==> src/rtl/lfsr_prng_sampler_pkg.sv <==
// Shared constants, FSM state type and LFSR step function for the PRNG sampler.
package prng_pkg;

    localparam int unsigned DEF_WIDTH = 16;
    localparam logic [15:0] DEF_TAPS  = 16'hB400;
    localparam logic [15:0] DEF_SEED  = 16'hACE1;

    typedef logic [0:0] state_t;
    localparam state_t S_STOP = 1'b0;
    localparam state_t S_RUN  = 1'b1;

    // Galois step on a zero-extended state; callers truncate back to their width.
    function automatic logic [63:0] lfsr_next(input logic [63:0] state, input logic [63:0] taps);
        return state[0] ? ((state >> 1) ^ taps) : (state >> 1);
    endfunction

endpackage

==> src/rtl/lfsr_prng_sampler_if.sv <==
// Control/sample bundle between the PRNG sampler and its driver (panel logic / display).
interface lfsr_prng_sampler_if import prng_pkg::*; #(
    parameter int unsigned WIDTH = DEF_WIDTH
);
    logic             run;
    logic             step_btn;
    logic             seed_load;
    logic [WIDTH-1:0] seed_in;
    logic [3:0]       binary_data;
    logic             sample_valid;
    logic [WIDTH-1:0] lfsr_state;
    logic             seed_rejected;

    modport master (
        output run, step_btn, seed_load, seed_in,
        input  binary_data, sample_valid, lfsr_state, seed_rejected
    );

    modport slave (
        input  run, step_btn, seed_load, seed_in,
        output binary_data, sample_valid, lfsr_state, seed_rejected
    );
endinterface

==> src/rtl/lfsr_prng_sampler_btn_sync_edge.sv <==
// Two-flop synchroniser for an asynchronous push-button followed by a rising-edge pulse.
module btn_sync_edge (
    input  logic clock_10Mhz,
    input  logic reset_n,
    input  logic btn,
    output logic btn_pulse
);
    logic sync_1;
    logic sync_2;
    logic sync_prev;

    always_ff @(posedge clock_10Mhz) begin
        if (!reset_n) begin
            sync_1    <= 1'b0;
            sync_2    <= 1'b0;
            sync_prev <= 1'b0;
        end else begin
            sync_1    <= btn;
            sync_2    <= sync_1;
            sync_prev <= sync_2;
        end
    end

    assign btn_pulse = sync_2 & ~sync_prev;
endmodule

==> src/rtl/lfsr_prng_sampler.sv <==
// Galois-LFSR random nibble source: free-run at a divided tick or single-step per button press.
module lfsr_prng_sampler import prng_pkg::*; #(
    parameter int unsigned      WIDTH    = DEF_WIDTH,
    parameter logic [WIDTH-1:0] TAPS     = WIDTH'(DEF_TAPS),
    parameter logic [WIDTH-1:0] SEED     = WIDTH'(DEF_SEED),
    parameter int unsigned      TICK_DIV = 10_000_000
) (
    input  logic               clock_10Mhz,
    input  logic               reset_n,
    lfsr_prng_sampler_if.slave bus
);
    localparam int unsigned   CW        = $clog2(TICK_DIV);
    localparam logic [CW-1:0] TICK_LAST = CW'(TICK_DIV - 1);

    state_t           state;
    logic [CW-1:0]    tick;
    logic [WIDTH-1:0] lfsr;
    logic [WIDTH-1:0] lfsr_nxt;
    logic [WIDTH-1:0] seed_val;
    logic [3:0]       data;
    logic             valid;
    logic             rejected;
    logic             step_pulse;
    logic             tick_done;
    logic             seed_zero;
    logic             advance;

    btn_sync_edge u_step (
        .clock_10Mhz (clock_10Mhz),
        .reset_n     (reset_n),
        .btn         (bus.step_btn),
        .btn_pulse   (step_pulse)
    );

    always_comb begin
        lfsr_nxt  = WIDTH'(lfsr_next(64'(lfsr), 64'(TAPS)));
        seed_zero = (bus.seed_in == '0);
        seed_val  = seed_zero ? SEED : bus.seed_in;
        tick_done = (tick == TICK_LAST);
        // A step edge arriving while running is simply never acted on.
        advance   = (state == S_RUN) ? (bus.run && tick_done) : step_pulse;
    end

    always_ff @(posedge clock_10Mhz) begin
        if (!reset_n) begin
            state    <= S_STOP;
            tick     <= '0;
            lfsr     <= SEED;
            data     <= SEED[3:0];
            valid    <= 1'b0;
            rejected <= 1'b0;
        end else begin
            valid    <= 1'b0;
            rejected <= 1'b0;

            if (state == S_STOP) begin
                tick <= '0;
                if (bus.run) state <= S_RUN;
            end else if (!bus.run) begin
                state <= S_STOP;
                tick  <= '0;
            end else if (tick_done) begin
                tick <= '0;
            end else begin
                tick <= tick + 1'b1;
            end

            // Seed load wins over a coincident advance, which is dropped.
            if (bus.seed_load) begin
                tick     <= '0;
                lfsr     <= seed_val;
                data     <= seed_val[3:0];
                valid    <= 1'b1;
                rejected <= seed_zero;
            end else if (advance) begin
                lfsr  <= lfsr_nxt;
                data  <= lfsr_nxt[3:0];
                valid <= 1'b1;
            end
        end
    end

    assign bus.binary_data   = data;
    assign bus.sample_valid  = valid;
    assign bus.lfsr_state    = lfsr;
    assign bus.seed_rejected = rejected;

    a_nonzero_state: assert property (@(posedge clock_10Mhz) reset_n |-> (lfsr != '0));
endmodule

==> src/flat_wrapper.sv <==
// flat-port wrapper written by rule: the top's interface ports become plain ports
module lfsr_prng_sampler_flat import prng_pkg::*;
#(
    parameter int unsigned      WIDTH    = DEF_WIDTH,
    parameter logic [WIDTH-1:0] TAPS     = WIDTH'(DEF_TAPS),
    parameter logic [WIDTH-1:0] SEED     = WIDTH'(DEF_SEED),
    parameter int unsigned      TICK_DIV = 10_000_000
)
  (clock_10Mhz, reset_n, bus_run, bus_step_btn, bus_seed_load, bus_seed_in, bus_binary_data, bus_sample_valid, bus_lfsr_state, bus_seed_rejected);
  lfsr_prng_sampler_if #(.WIDTH(WIDTH)) bus_i ();
  input  logic clock_10Mhz;
  input  logic reset_n;
  input wire logic [$bits(bus_i.run)-1:0] bus_run;
  input wire logic [$bits(bus_i.step_btn)-1:0] bus_step_btn;
  input wire logic [$bits(bus_i.seed_load)-1:0] bus_seed_load;
  input wire logic [$bits(bus_i.seed_in)-1:0] bus_seed_in;
  output wire logic [$bits(bus_i.binary_data)-1:0] bus_binary_data;
  output wire logic [$bits(bus_i.sample_valid)-1:0] bus_sample_valid;
  output wire logic [$bits(bus_i.lfsr_state)-1:0] bus_lfsr_state;
  output wire logic [$bits(bus_i.seed_rejected)-1:0] bus_seed_rejected;
  assign bus_i.run = bus_run;
  assign bus_i.step_btn = bus_step_btn;
  assign bus_i.seed_load = bus_seed_load;
  assign bus_i.seed_in = bus_seed_in;
  assign bus_binary_data = bus_i.binary_data;
  assign bus_sample_valid = bus_i.sample_valid;
  assign bus_lfsr_state = bus_i.lfsr_state;
  assign bus_seed_rejected = bus_i.seed_rejected;
  lfsr_prng_sampler #(.WIDTH(WIDTH), .TAPS(TAPS), .SEED(SEED), .TICK_DIV(TICK_DIV)) u_core (.clock_10Mhz(clock_10Mhz), .reset_n(reset_n), .bus(bus_i));
endmodule
==> config.mk <==
export PLATFORM = ihp-sg13g2
export DESIGN_NAME = lfsr_prng_sampler_flat
export DESIGN_NICKNAME = d
export VERILOG_FILES = /design/src/rtl/lfsr_prng_sampler_pkg.sv /design/src/rtl/lfsr_prng_sampler_if.sv /design/src/rtl/lfsr_prng_sampler_btn_sync_edge.sv /design/src/rtl/lfsr_prng_sampler.sv /design/src/flat_wrapper.sv
export SDC_FILE = /design/constraint.sdc
export NUM_CORES = 1
export LEC_CHECK = 0
export ABC_CLOCK_PERIOD_IN_PS = 1250
export BUFFER_PORTS_ARGS = -buffer_cell sg13g2_buf_2
export CAP_MARGIN = 20
export CORE_MARGIN = 20
export CORE_UTILIZATION = 52
export CTS_BUF_LIST = sg13g2_buf_8
export DETAILED_ROUTE_END_ITERATION = 16
export HOLD_SLACK_MARGIN = 0.06
export PLACE_DENSITY = 0.79
export REMOVE_ABC_BUFFERS = 1
export SLEW_MARGIN = 20
export SYNTH_ARGS = -nofsm -noshare
export SYNTH_HDL_FRONTEND = slang
export SYNTH_SLANG_ARGS = --single-unit
==> constraint.sdc <==
create_clock -name clock_10Mhz -period 1.25 [get_ports clock_10Mhz]
set_clock_uncertainty 0.15 [all_clocks]
set_input_delay 0.25 -clock clock_10Mhz [delete_from_list [all_inputs] [get_ports clock_10Mhz]]
set_output_delay 0.25 -clock clock_10Mhz [all_outputs]
set_load 0.02 [all_outputs]
---- Yosys cells after proc, flatten, opt, wreduce, memory -nomap -nowiden ----
Cells that the tools add are included.
cells by class
  equality and inequality tests ........... 1
  reduce and logical (&&, ||, !) cells .... 5
  mux-type cells .......................... 10
  bitwise operators ....................... 6
  $add $sub $neg .......................... 1
operators with widths
  cell                   count
  $mux 16                4
  $add 24x1->24 const B  1
  $eq 24x24->1 const B   1
  $logic_not 16->1       1
  $mux 4                 2
  $reduce_or 5->1        1
  $mux 1                 4
  $not 1->1              4
  $not 3->4              1
  $reduce_and 2->1       1
  $reduce_bool 2->1      1
  $and 1x1->1            1
  $logic_and 1x1->1      1
storage, ports and cells
  output and inout port bits .............. 22
  flip-flop bits (word level) ............. 50

---- Depth between registers and ports, before layout ----
Gate-level depths: netlist (run 1).
  word-level depth ........................ 5
  depth in mapped cells ................... 7

---- By module ----
A second synthesis (run 1) with hierarchy kept.
second synthesis, totals
  cell total of the unflattened synthesis .. 235
  area, all modules ....................... 4,196.7 um^2
by module, submodules not included
  module             sequential area each (um^2)  cells each  times used  area an instance (um^2)
  lfsr_prng_sampler  2,106.5                      227         1           4,002.5
  btn_sync_edge      147.0                        8           1           194.1

---- Worst setup path after synthesis (run 1) ----
No wires, ideal clock.
  path type ............................... reg-to-reg
  start point ............................. reg u_core.tick[0]
  end point ............................... reg u_core.lfsr[12], in the netlist u_core.bus.lfsr_state[12]
  setup slack ............................. -0.120 ns
  path buffers ............................ 1
  period minus slack after synthesis ...... 1.370 ns
  arrival ................................. 1.099 ns
  setup time .............................. 0.122 ns
  cell stages (with the launch flop) ...... 7
  required time ........................... 0.978 ns
  cell sequence ........................... dfrbpq_1 > and4_1 > buf_4 > and2_2 > nand4_1 > nand2_2 > mux2_1
between the ends
  word-level cells in the longest chain between the ends .. 4
RTL lines
  element                             line                     source
  start: declaration                  lfsr_prng_sampler.sv:16  logic [CW-1:0] tick;
  start signal: assignment            lfsr_prng_sampler.sv:65  tick <= tick + 1'b1;
  $eq 24x24->1                        lfsr_prng_sampler.sv:39  tick_done = (tick == TICK_LAST);
  $logic_and 1x1->1                   lfsr_prng_sampler.sv:41  advance = (state == S_RUN) ? (bus.run && tick_done) : step_pulse;
  $mux 1                              lfsr_prng_sampler.sv:41
  $reduce_bool 2->1 (no source line)  -
  end signal: assignment              lfsr_prng_sampler.sv:71  lfsr <= seed_val;
  end signal: assignment              lfsr_prng_sampler.sv:76  lfsr <= lfsr_nxt;
  end: declaration                    lfsr_prng_sampler.sv:17  logic [WIDTH-1:0] lfsr;
No other way between the ends.
A chain may end at the register's enable or synchronous reset.

---- Worst setup path after layout (run 1) ----
  start point ............................. reg u_core.tick[13]
  end point ............................... reg u_core.tick[22]
between the ends
  word-level cells in the longest chain between the ends .. 2
RTL lines
  element
  branches (longest 2 deep; another with $add 24x1->24)
Parallel ways; which one is timed is not known.

==> results of run 1 <==
-- path summary, 6_finish.rpt --
check	start	endpoint	slack, ps	cells after the start
max	u_core.tick[13]$_SDFF_PP0_	u_core.tick[22]$_SDFF_PP0_	-120	8
min reg2reg	u_core.u_step.sync_1$_SDFF_PN0_	u_core.u_step.sync_2$_SDFF_PN0_	110	1
max reg2reg	u_core.tick[13]$_SDFF_PP0_	u_core.tick[22]$_SDFF_PP0_	-120	8
min	bus_step_btn	u_core.u_step.sync_1$_SDFF_PN0_	80	2
-- layout make-up --
| class | instances | area (um2) | share of cell area [%] |
|---|---|---|---|
| Sequential cell | 46 | 2250 | 37.6 |
| Clock buffer | 9 | 212 | 3.55 |
| Multi-Input combinational cell | 194 | 2130 | 35.6 |
| Timing Repair Buffer | 114 | 1000 | 16.8 |
| Tie cell | 46 | 334 | 5.58 |
| Inverter | 8 | 43.5 | 0.727 |
| Clock inverter | 2 | 10.9 | 0.182 |
-- state kept, by name (all words and copies together), names as in the netlist --
register and flops:
u_core.tick 24, u_core.state 1, u_core.bus.binary_data 3, u_core.bus.seed_rejected 1
u_core.bus.lfsr_state 13, u_core.u_step.sync_prev 1, u_core.bus.sample_valid 1, u_core.u_step.sync_1 1
u_core.u_step.sync_2 1
-- cell usage after synthesis (all sizes together), types with 3 or more instances --
| master | number |
|---|---|
| a21oi | 16 |
| and2 | 6 |
| and4 | 4 |
| buf | 17 |
| dfrbpq | 46 |
| inv | 8 |
| mux2 | 7 |
| nand2 | 12 |
| nand2b | 19 |
| nand3 | 10 |
| nand4 | 5 |
| nor2 | 29 |
| nor2b | 7 |
| nor3 | 14 |
| nor4 | 8 |
| o21ai | 20 |
| or2 | 3 |
| xnor2 | 21 |
| xor2 | 5 |
-- logic make-up (layout without fill, tap and decap cells) --
family	count (synthesis)	count (layout)	share of synthesized area (%)
xor gates and xnor gates	26	26	8.44
buffers and inverters	25	133	4.10
muxes	7	7	2.84
AOI/OAI and AO/OA	39	39	9.09
and+or+nand+nor	122	122	24.9
other	1	46	0.162
DFF	46	46	50.4
-- metal layers --
layer   track usage, %  part of all wire [%]
Metal2            20.0                    59
Metal4               0                   2.8
Metal5               0                     0
Metal3            9.76                    38
-- power by group through the flow --
stage	Clock, mW	Sequential, mW	Combinational, mW
finish	0.889	2.05	0.253
global route	0.963	2.05	0.275
CTS	0.916	2.05	0.251
detailed placement	0	2.06	0.246
global placement	0	2.06	0.242
floorplan	0	2.08	0.104
-- timing repair --
action,in CTS,in global routing
setup endpoints to repair,38,39
setup buffers,6,0
hold buffers,0,0
gates resized for setup,28,5
pin swaps,21,5
-- stage by stage --
| stage | total power [mW] | TNS (ps) | cells | utilization, % | worst slack, ps |
|---|---|---|---|---|---|
| after floorplan | 2.19 | -10780 | 294 | - | -599 |
| after global placement | 2.30 | -1710 | 403 | 69.8 | -81.7 |
| after detailed placement | 2.31 | -3450 | 403 | 69.8 | -121 |
| after CTS | 3.21 | -2700 | 420 | 74.7 | -107 |
| after global routing | 3.29 | -5390 | 419 | 74.7 | -174 |
| final | 3.19 | -2720 | 419 | 74.7 | -117 |
-- cells in the final DEF (no fill, tap or decap), drive strengths merged, types with 4 or more instances in the layout --
master / n
and2: 6
xor2: 5
nor3: 14
nor2: 29
a21oi: 16
inv: 10
nand2: 12
dfrbpq: 46
xnor2: 21
o21ai: 20
nand3: 10
nand4: 5
mux2: 7
buf: 123
nor2b: 7
nand2b: 19
tiehi: 46
nor4: 8
and4: 4
==> flow_summary.yaml, run 1 <==
outcome:
  outcome: "complete, but fails checks"
  violations: "setup timing"
min_path:
  hold_class: "in2reg"
synthesis:
  synthesis.instances: 266
  synth-main-ff-cell: "dfrbpq_1"
  synthDominantCellAreaShare_pct: 50.4
  yosys-top-cells-area: "dfrbpq_1, xnor2_1, nor2_1"
  netlist_area_um2: 4470
  syn_avg_cell_area_um2: 16.8
  ys_seq_area_share_pct: 50.4
  ys_types: 32
  synth-seq-cells: 46
  yosys.area.top_type: "dfrbpq_1"
  yosysWarnings: 1
setup_path:
  critPathSlowestCell: "or4_1"
  path_class: "reg2reg"
  crit_top_cell: "buf_2"
  cp.arrival_ps: 1270
  crit_chain: "or4_1 -> nor4_2 -> buf_2 -> nand4_1 -> nand2b_1 -> buf_2 -> buf_8 -> nor2_2"
  cp.buffers_inverters: 3
  slowest_delay_ps: 220
  critPathMaxFanout: 8
  crit_path_end_kind: "flip-flop"
  crit_required_ps: 1150
  start_kind: "flip-flop"
  critPathTopFamily: "simple AND/OR/NAND/NOR gates"
power_and_ir_drop:
  p_comb_share_pct: 7.9
  ir_drop_mv: 7.54
  clock_power_share_pct: 27.9
  pwr-share-seq_pct: 64.2
  p_per_area_nw_per_um2: 532
  p_leak_nw: 164
  switching_share_pct: 16.3
  p_int_mw: 2.67
  p_sw_mw: 0.519
grt:
  grt.total_usage_pct: 7.12
  overflow: 0
  grt_pass1_wl_mm: 13.8
  grt_pass1_vias: 2213
  grt_max_degree: 9
  antenna_found_initial: 0
drt:
  num_vias: 2178
  drt-total-wl_mm: 8.79
  ant_nets: 0
  first_pass_iters: 4
  wl_metal2_mm: 5.17
  wl_metal4_um: 245
  routedWlPerCell_um: 21.0
  drc: 0
  initialDrtViolationCount: 132
  metal3_wirelength_mm: 3.37
  viasPerCell: 5.20
final_layout:
  fin_area_um2: 5990
  final_nets: 440
  drive_gt1_share_pct: 24.6
  antenna_cells: 0
  syn_to_final_growth_pct: 34.0
  final.fill_count: 350
sta:
  max-slew-margin-rel_pct: 91.7
  fin_crit_sh_pct: 109
  final_hold_viol_count: 0
  min_period_ps: 1370
  drv_fanout: 0
  fmax_mhz: 732
  tightest_slew_ps: 209
  fin_ws_ps: -117
  final-max-slew-violation-count: 0
  finalSetupViolations: 38
  fin_hold_ws_ps: 81.6
  grt_setup_unrepaired: "yes"
place:
  dp.final_hpwl_mm: 6.83
  placed_area_um2: 5590
  port_buffers: 42
  gp_congestion: 0.493
run:
  maxCapViolations: 0
cts:
  root_buffer: "buf_8"
  clockBufferDepth: 2
  htreeDepth: 3
  numCtsBuffers: 9
  clkSinkCount: 46
  cts_tree: "done"
  clk-insertion-delay-late_ps: 170
  clk_pin_slew_ps: 30
die:
  rows: 23
  io-pin-count: 43
  tap_cells: 0
  start_util_pct: 55.8
  core_region_area_um2: 8010
  die_w_um: 133
  die_area_um2: 17600
  die_h_um: 133
Note: power is estimated with default switching activity, not from simulation.
==> inputs of run 2 (changes only) <==
Settings changed: PLACE_DENSITY 0.79 to unset, PLACE_DENSITY_LB_ADDON set to 0.15.
==> flow_summary.yaml, run 2 (synthesis gave the netlist of run 1 again) <==
die:
  die_area_um2: 17600
  core_region_area_um2: 8010
  tap_cells: 0
  die_h_um: 133
  io-pin-count: 43
  die_w_um: 133
  start_util_pct: 55.8
  rows: 23
place:
  pre_cts_ws_ps: -121
  dp.final_hpwl_mm: 7.10
  placed_area_um2: 5630
  port_buffers: 42
  gp_congestion: 0.485
  dp_cells: 408
grt:
  grt.total_usage_pct: 7.38
  antenna_found_initial: 0
  grt_pass1_wl_mm: 14.4
  grt_max_degree: 9
  overflow: 0
  grt_pass1_vias: 2313
final_layout:
  final_cell_mix: "buf_1, buf_2, tiehi, dfrbpq_1, xnor2_1"
  final_common_cell: "buf_1"
  syn_to_final_growth_pct: 37.0
  final_util_pct: 76.4
  fin_area_um2: 6120
  largest_reg_flops: 24
  drive_gt1_share_pct: 26.3
  largest-register: "u_core.tick"
  antenna_cells: 0
  instances_no_fill: 426
  final_nets: 447
sta:
  max-slew-margin-rel_pct: 92.2
  tightest_slew_ps: 195
  fin_ws_ps: -56.4
  fmax_mhz: 765
  fin_crit_sh_pct: 105
  final_hold_viol_count: 0
  min_period_ps: 1310
  fin_hold_ws_ps: 75.5
  grt_setup_unrepaired: "yes"
  final-max-slew-violation-count: 0
  drv_fanout: 0
  setup_tns_ps: -972
  finalSetupViolations: 34
setup_path:
  critPathMaxFanout: 4
  r2r_cells: 7
  r2r_slack_ps: -60
  cp.arrival_ps: 1210
  start_kind: "flip-flop"
  crit_path_end_kind: "flip-flop"
  worst_r2r_startpoint: "u_core.tick[2]$_SDFF_PP0_"
  reg2reg_to: "u_core.tick[23]$_SDFF_PP0_"
  crit_required_ps: 1160
  path_class: "reg2reg"
cts:
  cts_tree: "done"
  numCtsBuffers: 9
  htreeDepth: 3
  clockBufferDepth: 2
  clkSinkCount: 46
  clk-insertion-delay-late_ps: 180
  ctsHoldBuffers: 0
  root_buffer: "buf_8"
  clk_pin_slew_ps: 30
power_and_ir_drop:
  p_per_area_nw_per_um2: 524
  clock_power_share_pct: 28.2
  power_mw: 3.21
  p_int_mw: 2.67
  p_sw_mw: 0.536
  ir_drop_mv: 7.01
  switching_share_pct: 16.7
  p_comb_share_pct: 8.1
  pwr-share-seq_pct: 63.8
  p_leak_nw: 155
drt:
  num_vias: 2210
  viasPerCell: 5.19
  drc: 0
  initialDrtViolationCount: 115
  first_pass_iters: 4
  drt-total-wl_mm: 9.15
  ant_nets: 0
  routedWlPerCell_um: 21.5
min_path:
  min_to: "u_core.u_step.sync_1$_SDFF_PN0_"
  hold_class: "in2reg"
  min_from: "bus_step_btn"
  worst_hold_path.num_cells: 2
outcome:
  outcome: "complete, but fails checks"
  violations: "setup timing"
run:
  maxCapViolations: 0
## run 2: cell types whose count changed in the layout (fill, tap and decap cells not counted), sizes merged
cell	before	now
buf	123	130
## run 2: cell type report
| cell class | count | area, um2 |
|---|---|---|
| fillers | 361 | 1890 |
| flip-flops and latches | 46 | 2260 |
| clock inverters | 2 | 10.9 |
| multi-input cells | 194 | 2160 |
| clock buffers | 9 | 212 |
| inverters | 8 | 43.5 |
| tie cells | 46 | 334 |
| repair buffers | 121 | 1100 |
## run 2: power by group through the flow
stage / combinational (mW) / sequential [mW] / clock, mW
after detailed placement: 0.252 / 2.06 / 0
after global placement: 0.247 / 2.06 / 0
after global routing: 0.282 / 2.05 / 0.968
final: 0.259 / 2.05 / 0.904
after CTS: 0.256 / 2.05 / 0.921
after floorplan: 0.104 / 2.08 / 0
## run 2: critical path: stages, from the launching register on
cell and delay, ps:
dfrbpq_2 190, and4_2 210, buf_1 80, nand3_1 130, buf_1 110, nor4_2 140, xnor2_1 140, nor2_2 50
## run 2: worst max path at each step
stage,from,endpoint,cells past startpoint
2_1_floorplan,u_core.tick[0]$_SDFF_PP0_,u_core.bus.lfsr_state[12]$_SDFFE_PN0P_,5
3_3_place_gp,bus_seed_in[8],u_core.bus.lfsr_state[5]$_SDFFE_PN1P_,6
3_5_place_dp,bus_run,u_core.bus.lfsr_state[14]$_SDFFE_PN0P_,7
4_1_cts,u_core.tick[13]$_SDFF_PP0_,u_core.tick[20]$_SDFF_PP0_,7
5_1_grt,u_core.tick[2]$_SDFF_PP0_,u_core.tick[23]$_SDFF_PP0_,7
6_report,u_core.tick[2]$_SDFF_PP0_,u_core.tick[23]$_SDFF_PP0_,7
## run 2: per-layer routing
metal | track usage (%) | wire length (um) | vias up
Metal1 | - | - | 1216
Metal2 | 20.6 | 5400 | 961
Metal3 | 10.3 | 3540 | 33
Metal4 | 0.0268 | 204 | 0
Metal5 | 0 | 0 | -
## run 2: timing repair
| action | CTS | global route |
|---|---|---|
| gates cloned | 0 | 0 |
| resized for setup | 26 | 17 |
| pin swaps | 23 | 14 |
| setup endpoints to repair | 38 | 39 |
| setup buffers | 3 | 4 |
